==> src/rtl/fifo_ctrl.sv <==
// fifo_ctrl: pointer/occupancy control for the 8x4 register-file FIFO.
// Edge-detects button levels and scans read port 1 for the display.
module fifo_ctrl #(
    parameter int WIDTH     = 4,
    parameter int WORD_LINE = 3,
    parameter int SCAN_DIV  = 16
) (
    input  logic                 clk,
    input  logic                 rst,
    input  logic                 enq,
    input  logic                 deq,
    input  logic [WIDTH-1:0]     in,
    output logic [WIDTH-1:0]     out,
    output logic                 full,
    output logic                 emp,
    output logic                 rf_we,
    output logic [WORD_LINE-1:0] rf_wa,
    output logic [WIDTH-1:0]     rf_wd,
    output logic [WORD_LINE-1:0] rf_ra0,
    input  logic [WIDTH-1:0]     rf_rd0,
    output logic [WORD_LINE-1:0] rf_ra1,
    input  logic [WIDTH-1:0]     rf_rd1,
    output logic [WIDTH-1:0]     scan_data,
    output logic                 scan_valid
);

    localparam int DEPTH = 1 << WORD_LINE;
    localparam int CW    = WORD_LINE + 1;
    localparam int PW    = (SCAN_DIV > 1) ? $clog2(SCAN_DIV) : 1;
    localparam logic [PW-1:0] PRE_MAX = PW'(SCAN_DIV - 1);
    localparam logic [CW-1:0] CNT_FULL = CW'(DEPTH);

    logic [WORD_LINE-1:0] r_head;
    logic [WORD_LINE-1:0] r_tail;
    logic [CW-1:0]        r_count;
    logic [DEPTH-1:0]     r_valid;
    logic                 r_enq_q;
    logic                 r_deq_q;
    logic                 r_live;
    logic [WIDTH-1:0]     r_out;
    logic [WORD_LINE-1:0] r_scan;
    logic [PW-1:0]        r_pre;

    logic w_enq_p;
    logic w_deq_p;
    logic w_do_enq;
    logic w_do_deq;

    // r_live masks the first cycle after reset so a level held
    // through reset is sampled, not mistaken for a fresh press.
    assign w_enq_p  = r_live & enq & ~r_enq_q;
    assign w_deq_p  = r_live & deq & ~r_deq_q;
    assign w_do_enq = w_enq_p & ~full;
    assign w_do_deq = w_deq_p & ~emp;

    assign full       = (r_count == CNT_FULL);
    assign emp        = (r_count == '0);
    assign out        = r_out;
    assign rf_we      = w_do_enq;
    assign rf_wa      = r_tail;
    assign rf_wd      = in;
    assign rf_ra0     = r_head;
    assign rf_ra1     = r_scan;
    assign scan_data  = rf_rd1;
    assign scan_valid = r_valid[r_scan];

    always_ff @(posedge clk or posedge rst) begin
        if (rst) begin
            r_head  <= '0;
            r_tail  <= '0;
            r_count <= '0;
            r_valid <= '0;
            r_enq_q <= 1'b0;
            r_deq_q <= 1'b0;
            r_live  <= 1'b0;
            r_out   <= '0;
        end else begin
            r_live  <= 1'b1;
            r_enq_q <= enq;
            r_deq_q <= deq;
            if (w_do_deq) begin
                r_head          <= r_head + 1'b1;
                r_valid[r_head] <= 1'b0;
                r_out           <= rf_rd0;
            end
            if (w_do_enq) begin
                r_tail          <= r_tail + 1'b1;
                r_valid[r_tail] <= 1'b1;
            end
            unique case ({w_do_enq, w_do_deq})
                2'b10:   r_count <= r_count + 1'b1;
                2'b01:   r_count <= r_count - 1'b1;
                default: r_count <= r_count;
            endcase
        end
    end

    always_ff @(posedge clk or posedge rst) begin
        if (rst) begin
            r_scan <= '0;
            r_pre  <= '0;
        end else if (r_pre == PRE_MAX) begin
            r_pre  <= '0;
            r_scan <= r_scan + 1'b1;
        end else begin
            r_pre <= r_pre + 1'b1;
        end
    end

endmodule

==> config.mk <==
export PLATFORM = asap7
export DESIGN_NAME = fifo_ctrl
export DESIGN_NICKNAME = d
export VERILOG_FILES = /design/src/rtl/fifo_ctrl.sv
export SDC_FILE = /design/constraint.sdc
export NUM_CORES = 1
export LEC_CHECK = 0
export ABC_AREA = 0
export BUFFER_PORTS_ARGS = -buffer_cell BUFx4_ASAP7_75t_R
export CORE_MARGIN = 1.5
export CORE_UTILIZATION = 50
export CORNER = WC
export DETAILED_ROUTE_END_ITERATION = 12
export GPL_TIMING_DRIVEN = 1
export PLACE_DENSITY = 0.76
export SYNTH_ARGS = -nofsm -noshare
export SYNTH_HDL_FRONTEND = slang
export SYNTH_SLANG_ARGS = --single-unit
==> constraint.sdc <==
# times in ps, capacitances in fF
create_clock -name clk -period 1450 [get_ports clk]
set_input_delay 72.5 -clock clk [delete_from_list [all_inputs] [get_ports clk]]
set_output_delay 72.5 -clock clk [all_outputs]
set_load 1 [all_outputs]
### After elaboration in Yosys (flattened, before gate mapping)

Cells that the tools add are included.
W data, S select, Z words.

* add/sub/neg operators: 6
* eq/ne operators: 4
* muxes and demuxes: 10
* reductions and logical operators: 4
* divide/modulo/power cells: 0
* multiply operators: 0
* shift operators: 0
* magnitude comparators: 5
* bitwise gates (word level): 13

Operator list (count)
* $mux W8: 2
* $lt A3 B4 Y1 const B: 3
* $add A3 B1 Y3 const B: 3
* $add A4 B1 Y4 const B: 2
* $and A8 B8 Y8: 1
* $eq A4 B4 Y1 const B: 2
* $not A8 Y8: 1
* $or A8 B8 Y8: 1
* $pmux W4 S2: 1
* $and A1 B1 Y1: 6
* $demux W1 S3: 2
* $ge A3 B1 Y1 const B: 2
* $logic_not A4 Y1: 1
* $mux W4: 1
* $not A1 Y1: 4
* $sub A4 B1 Y4 const B: 1
* $bmux W1 S3: 1
* $mux W1: 3
* $eq A2 B1 Y1 const B: 1
* $eq A2 B2 Y1 const B: 1
* $logic_and A1 B1 Y1: 2
* $reduce_bool A2 Y1: 1

* bits of input ports: 16
* memory bits (writable): 0
* register bits after elaboration: 32
* memories kept: 0
* logic and storage cells: 52
* latch bits: 0
* output and inout port bits: 25
* ROM bits: 0

### Longest topological paths before layout

Gate-level depths: netlist of run 1.

* depth after elaboration: 9
* depth in mapped cells: 11
* mapped depth without buffers: 9

### Worst setup path before layout of run 1

No wires, ideal clock.

* path type: reg2reg
* from: reg r_count[0]
* to: reg r_count[2]
* setup time: 36.2 ps
* cell stages (with the launch flop): 11
* arrival: 494.0 ps
* period minus slack after synthesis: 530.2 ps
* required time: 1413.8 ps
* setup slack: 919.8 ps
* path buffers: 2
* cells stage by stage: DFFASRHQNx1 > AND4x2 > OR3x2 > BUFx6f > BUFx3 > NOR2x1 > FAx1 > INVx1 > AND2x2 > OAI21x1 > AND4x1

* longest elaborated chain between the ends: 5
* elaborated cells on any way between the ends: 12
* classes of those cells: add/sub (2); eq/ne (3); mux (1); bitwise (4); reduce/logical (2)

RTL lines
* start, declared: RTL line 35 `logic [CW-1:0] r_count;`
* start signal, assigned: RTL line 91 `2'b10: r_count <= r_count + 1'b1;`
* start signal, assigned: RTL line 92 `2'b01: r_count <= r_count - 1'b1;`
* start signal, assigned: RTL line 93 `default: r_count <= r_count;`
* $logic_not A4 Y1 (*): RTL line 57 `assign emp = (r_count == '0);`
* named net emp: RTL line 15 `output logic emp,`
* $not A1 Y1 (*): RTL line 54 `assign w_do_deq = w_deq_p & ~emp;`
* $and A1 B1 Y1 (*): RTL line 54
* $eq A2 B1 Y1 or $eq A2 B2 Y1 (tied branches): RTL line 90 `unique case ({w_do_enq, w_do_deq})`
* $pmux W4 S2 or $reduce_bool A2 Y1 (tied branches)

The timed path passes the listed nets; every way through them passes the cells marked *.
A chain may end at the register's enable or synchronous reset.

### Worst setup path after layout of run 1

* from: reg r_count[0]
* to: reg r_count[2]

* longest elaborated chain between the ends: 5
* elaborated cells on any way between the ends: 12
* classes of those cells: add/sub (2); eq/ne (3); mux (1); bitwise (4); reduce/logical (2)

RTL lines (RTL line)
* $eq A4 B4 Y1 or $logic_not A4 Y1 (tied branches): 56, 57
* $not A1 Y1, on equally long branches: 53, 54
* $and A1 B1 Y1, on equally long branches: 53, 54
* $eq A2 B1 Y1 or $eq A2 B2 Y1 (tied branches): 90
* $pmux W4 S2 or $reduce_bool A2 Y1 (tied branches)

Parallel ways exist; a longest one is shown, timed or not.

==> results of run 1 <==
## critical path, cell delays in order (launching register included)
cell,delay [ps]
DFFASRHQNx1,133
AND4x2,72
OR3x2,88
NOR2x1,53
FAx1,56
INVx1,29
AND2x2,37
OAI21x1,12
AND4x1,49
## metal layers
| metal | GRT usage (%) | vias to the layer above | wire length (um) |
|---|---|---|---|
| M6 | 0.127 | 0 | 0 |
| M2 | 11.7 | 935 | 163 |
| M7 | 0 | - | 0 |
| M5 | 1.98 | 4 | 10 |
| M3 | 10.4 | 88 | 210 |
| M4 | 2.43 | 25 | 42 |
| M1 | - | 643 | - |
## registers in the layout, indices dropped and copies added (netlist names)
name / count
r_count: 4
out: 4
rf_ra0: 3
r_deq_q: 1
rf_wa: 3
r_valid: 8
r_pre: 4
r_live: 1
rf_ra1: 3
r_enq_q: 1
## layout by cell type (no fill, tap or decap)
cell,count
TIEHIx1,33
AOI211x1,1
AO32x1,8
XNOR2x2,7
INVx3,1
NOR2x1,4
AO211x2,1
AND2x2,8
OR2x2,2
OA211x2,4
DFFASRHQNx1,32
OR4x1,10
AND4x1,3
FAx1,1
XOR2x2,2
AOI221x1,2
BUFx2,9
OR3x2,1
AND3x1,3
XNOR2x1,1
AO21x1,5
NAND2x1,11
INVx2,1
INVx1,28
BUFx4,24
OAI21x1,4
NOR3x1,1
AND4x2,1
OA21x2,10
OR3x1,7
BUFx8,1
## logic make-up (layout without fill, tap and decap cells)
group | count (synthesis) | after routing | synth area share [%]
buffers and inverters | 54 | 64 | 12.5
AND/OR/NAND/NOR | 51 | 51 | 18.2
AO/OA/AOI/OAI | 35 | 35 | 15.8
flip-flops | 32 | 32 | 46.4
XOR/XNOR | 10 | 10 | 6.18
adder cells (fa/ha/maj) | 1 | 1 | 0.780
other | 1 | 33 | 0.167
## cell type report
type                    instances  area, um^2
fillers                       287        20.0
flip-flops and latches         32        12.1
multi-input cells              97        10.7
repair buffers                 26        2.60
well taps                      52        1.52
tie cells                      33        1.44
inverters                      30        1.36
clock buffers                   8       0.685
## final timing paths
kind                       slack (ps)    endpoint  depth (start not counted)
setup / recovery                  886  r_count[2]                          8
hold / removal                     29     r_deq_q                          2
setup reg to reg                  886  r_count[2]                          8
hold reg to reg                    89    r_pre[0]                          0
max in group asynchronous        1345    rf_wa[2]                          2
min in group asynchronous          52      out[0]                          2
## per-stage QoR
step | hold WS (ps) | power, W
final | 29.5 | 0.0000777
after global routing | 22.0 | 0.0000814
after CTS | 1.20 | 0.0000783
after detailed placement | 90.3 | 0.0000665
after global placement | 88.0 | 0.0000658
after floorplan | 53.6 | 0.0000617
## power by group
part	leakage [nW]	switching (W)	internal, W
registers	78.7	0.00000749	0.0000278
clock network	9.90	0.00000645	0.00000559
logic	193	0.0000130	0.0000172
==> flow_summary_export.csv, run 1 <==
group,metric,value,unit
synth,synth_top_area_cell,"DFFASRHQNx1",
finish,layout.nets,242,
setup_path,required,1497,ps
synth,synth_common_cells,"DFFASRHQNx1, INVx1, BUFx2, NAND2x1",
timing,tns,0,ps
route,drt_iter0_drc,32,
synth,ys_top_cells_by_area,"DFFASRHQNx1, BUFx2, INVx1, XNOR2x2, OA21x2",
finish,finalNonFillerCells,278,
placed_design,place_ws,899,ps
route,wire_per_inst,1.54,um
timing,finalCriticalPeriod,564,ps
setup_path,rr_startpoint,"r_count[0]",
setup_path,cp-start-kind,"register",
timing,rsz0062_at_grt,"no",
clock_tree,cts_made_buffers,5,
clock_tree,clk_latency,76,ps
floorplanning,core_area,50.4,um^2
flow_run,drv_cap,0,
synth,yosysSeqAreaShare,46.4,%
synth,synth_area,26.2,um^2
synth,ys_warn_count,1,
pwr,power.density,2550,mW/mm^2
hold_path,min_path_type,"primary input to register",
timing,maxSlewViolCount,0,
route,via_count,1695,
timing,max_slew_margin,34.8,%
clock_tree,cts_setup_buffers,0,
floorplanning,io_pins,41,
floorplanning,initial_core_util,51.9,%
setup_path,cp-end-kind,"register",
route,dr.pass1.iters,2,
route,routed_wl,428,um
clock_tree,hold_buffers,0,
placed_design,gp_congestion,0.531,
grt,track_usage,5.42,%
placed_design,dp_hpwl,319,um
floorplanning,die_w,10.2,um
clock_tree,max-clock-path-buffers,2,
timing,period_share,38.9,%
clock_tree,cts_resized,0,
floorplanning,die_y,10.2,um
clock_tree,htreeDepth,2,
timing,worst_pin_slew,209,ps
finish,final_layout_size_suffix_gt1_share,31.9,%
grt,grt_first_pass_wirelength,706,um
synth,ys_ff_latch,32,
clock_tree,clock-root-buffer,"BUFx2",
synth,yosysMostFrequentCell,"DFFASRHQNx1",
pwr,peakVddDrop,0.485,mV
route,drc,0,
route,vias_per_cell,6.10,
synth,avgSynthCellArea,0.142,um^2
timing,hold_viol_final,0,
clock_tree,clock_sinks,32,
timing,fmax,1.77,GHz
setup_path,criticalPathCategory,"register to register",
run_status,status,"complete, no violations",
timing,skew,8.36,ps
synth,synth_cell_types,30,
placed_design,dpl_cell_area,29.6,um^2
setup_path,cp.arrival,611,ps
synth,ys_async_sr_fraction,100,%
hold_path,holdCritStartpoint,"deq",
placed_design,place_inst,268,
synth,synth_top_area_share,46.4,%
route,ant_nets,0,
finish,final_cell_area,30.5,um^2
finish,syn_to_final_growth,16.4,%
timing,worst_slack,886,ps
grt,grt_max_degree,33,
grt,overflow,0,
clock_tree,cts_tree,"done",
clock_tree,clk_pin_slew,46,ps
setup_path,crit_fanout,26,
placed_design,port-buffer-count,24,
floorplanning,row_count,26,
timing,setup_viol,0,
synth,ys.flop_type,"DFFASRHQNx1",
finish,final_util,60.4,%
setup_path,crit_path_start,"r_count[0]",
synth,syn_inst,184,
floorplanning,fp.dieArea,105,um^2
pwr,p_leak,282,nW
grt,grt_pass1_vias,1591,
finish,antenna_cells,0,
(Power assumes the default switching activity.)
==> run 2: changes to the inputs <==
--- a/config.mk
+++ b/config.mk
@@ -12,7 +12,7 @@
 export CORNER = WC
 export DETAILED_ROUTE_END_ITERATION = 12
 export GPL_TIMING_DRIVEN = 1
-export PLACE_DENSITY = 0.76
+export PLACE_DENSITY = 0.78
 export SYNTH_ARGS = -nofsm -noshare
 export SYNTH_HDL_FRONTEND = slang
 export SYNTH_SLANG_ARGS = --single-unit
==> constraint.sdc (replaced) <==
# times in ps, capacitances in fF
create_clock -name clk -period 508 [get_ports clk]
set_input_delay 25.4 -clock clk [delete_from_list [all_inputs] [get_ports clk]]
set_output_delay 25.4 -clock clk [all_outputs]
set_load 1 [all_outputs]
==> run 2 against run 1 <==
Effect of this change: final cell count rose by 3.6%; wire length rose by 4.2%; die area did not move.
==> flow_summary_export.csv, run 2 (synthesis gave the netlist of run 1 again) <==
group,metric,value,unit
run_status,status,"complete, no violations",
timing,tns,0,ps
placed_design,place_inst,273,
setup_path,cp-start-kind,"register",
clock_tree,cts_resized,0,
route,via_count,1732,
clock_tree,htreeDepth,2,
route,wire_per_inst,1.55,um
pwr,power.density,7210,mW/mm^2
placed_design,gp_congestion,0.525,
timing,rsz0062_at_grt,"no",
route,dr.pass1.iters,2,
route,ant_nets,0,
finish,final_layout_size_suffix_gt1_share,35.2,%
setup_path,cp.arrival,526,ps
route,drc,0,
timing,maxSlewViolCount,0,
pwr,p_leak,294,nW
floorplanning,initial_core_util,51.9,%
finish,final_util,62.0,%
finish,area.sequential,12.1,um^2
route,routed_wl,446,um
pwr,peakVddDrop,1.60,mV
setup_path,cp-end-kind,"register",
placed_design,dp_hpwl,332,um
finish,layout.nets,253,
setup_path,crit_fanout,8,
route,vias_per_cell,6.01,
clock_tree,clk_latency,74,ps
floorplanning,die_w,10.2,um
finish,finalNonFillerCells,288,
grt,grt_max_degree,33,
timing,max_slew_margin,33.5,%
hold_path,min_path_type,"primary input to async pin",
finish,largest_register,"r_valid",
timing,worst_pin_slew,213,ps
finish,final_common_cell,"TIEHIx1",
clock_tree,clk_pin_slew,44,ps
timing,setup_viol,0,
floorplanning,core_area,50.4,um^2
grt,overflow,0,
finish,largest_reg_flops,8,
placed_design,port-buffer-count,24,
route,drt_iter0_drc,37,
timing,skew,6.13,ps
clock_tree,max-clock-path-buffers,2,
finish,final_cell_area,31.3,um^2
setup_path,criticalPathCategory,"register to register",
clock_tree,cts_setup_buffers,0,
grt,track_usage,5.63,%
finish,antenna_cells,0,
clock_tree,clock_sinks,32,
grt,grt_pass1_vias,1621,
floorplanning,die_y,10.2,um
timing,finalCriticalPeriod,474,ps
grt,grt_first_pass_wirelength,730,um
timing,period_share,93.3,%
finish,multi_input_area,10.8,um^2
floorplanning,io_pins,41,
clock_tree,cts_made_buffers,5,
timing,hold_viol_final,0,
finish,final_cell_mix,"TIEHIx1, DFFASRHQNx1, INVx1",
floorplanning,row_count,26,
finish,nFillCells,264,
clock_tree,cts_tree,"done",
flow_run,drv_cap,0,
clock_tree,clock-root-buffer,"BUFx2",
floorplanning,fp.dieArea,105,um^2
placed_design,dpl_cell_area,30.0,um^2
timing,fmax,2.11,GHz
setup_path,required,560,ps
finish,syn_to_final_growth,19.5,%
timing,hold_ws,7.20,ps
[run 2: report_power, final]
part | leakage (nW) | total (W) | switching (W) | internal [W]
logic | 206 | 0.0000937 | 0.0000418 | 0.0000517
clock network | 9.90 | 0.0000342 | 0.0000185 | 0.0000158
registers | 78.7 | 0.0000975 | 0.0000182 | 0.0000793
total | 294 | 0.000225 | 0.0000784 | 0.000147
[run 2: final cells by class]
| class | count | area share, % |
|---|---|---|
| multi-input cells | 97 | 34.5 |
| flip-flops and latches | 32 | 38.8 |
| well taps | 52 | 4.85 |
| tie cells | 33 | 4.62 |
| clock buffers | 7 | 2.05 |
| repair buffers | 37 | 10.9 |
| inverters | 30 | 4.34 |
[run 2: per-stage QoR]
stage,worst slack (ps),total power [W]
CTS,38.3,0.000227
global route,17.6,0.000235
finish,34.0,0.000225
detailed placement,41.8,0.000192
global placement,49.7,0.000191
floorplan,4.61,0.000176
[run 2: worst paths after layout]
path	startpoint	to	slack [ps]	cells after the start
setup / recovery	r_count[2]	r_count[2]	34	9
hold / removal	rst	out[1]	7	2
setup reg to reg	r_count[2]	r_count[2]	34	9
hold reg to reg	r_pre[0]	r_pre[0]	87	0
max in group asynchronous	rst	r_valid[3]	449	2
min in group clk	deq	r_deq_q	11	3
[run 2: repair_timing]
item / in CTS / in global routing
hold endpoints to repair: 6 / 0
hold buffers: 8 / 0
endpoints found under the setup margin: 0 / 0
[run 2: layer usage]
layer	routed length [um]	part of all wire (%)	GRT usage, %
M7	0	0	0
M5	19	4.3	2.27
M4	36	8.1	2.47
M3	228	51	11.5
M6	0	0	0.254
M2	161	36	11.1
[run 2: worst max-delay path, cell delays in order, from the launching register on]
cell and delay [ps]:
DFFASRHQNx1 120, AND3x1 53, AO211x2 50, INVx3 28
NOR2x2 22, FAx1 50, INVx1 31, AND2x2 38
OAI21x1 11, AND4x1 48
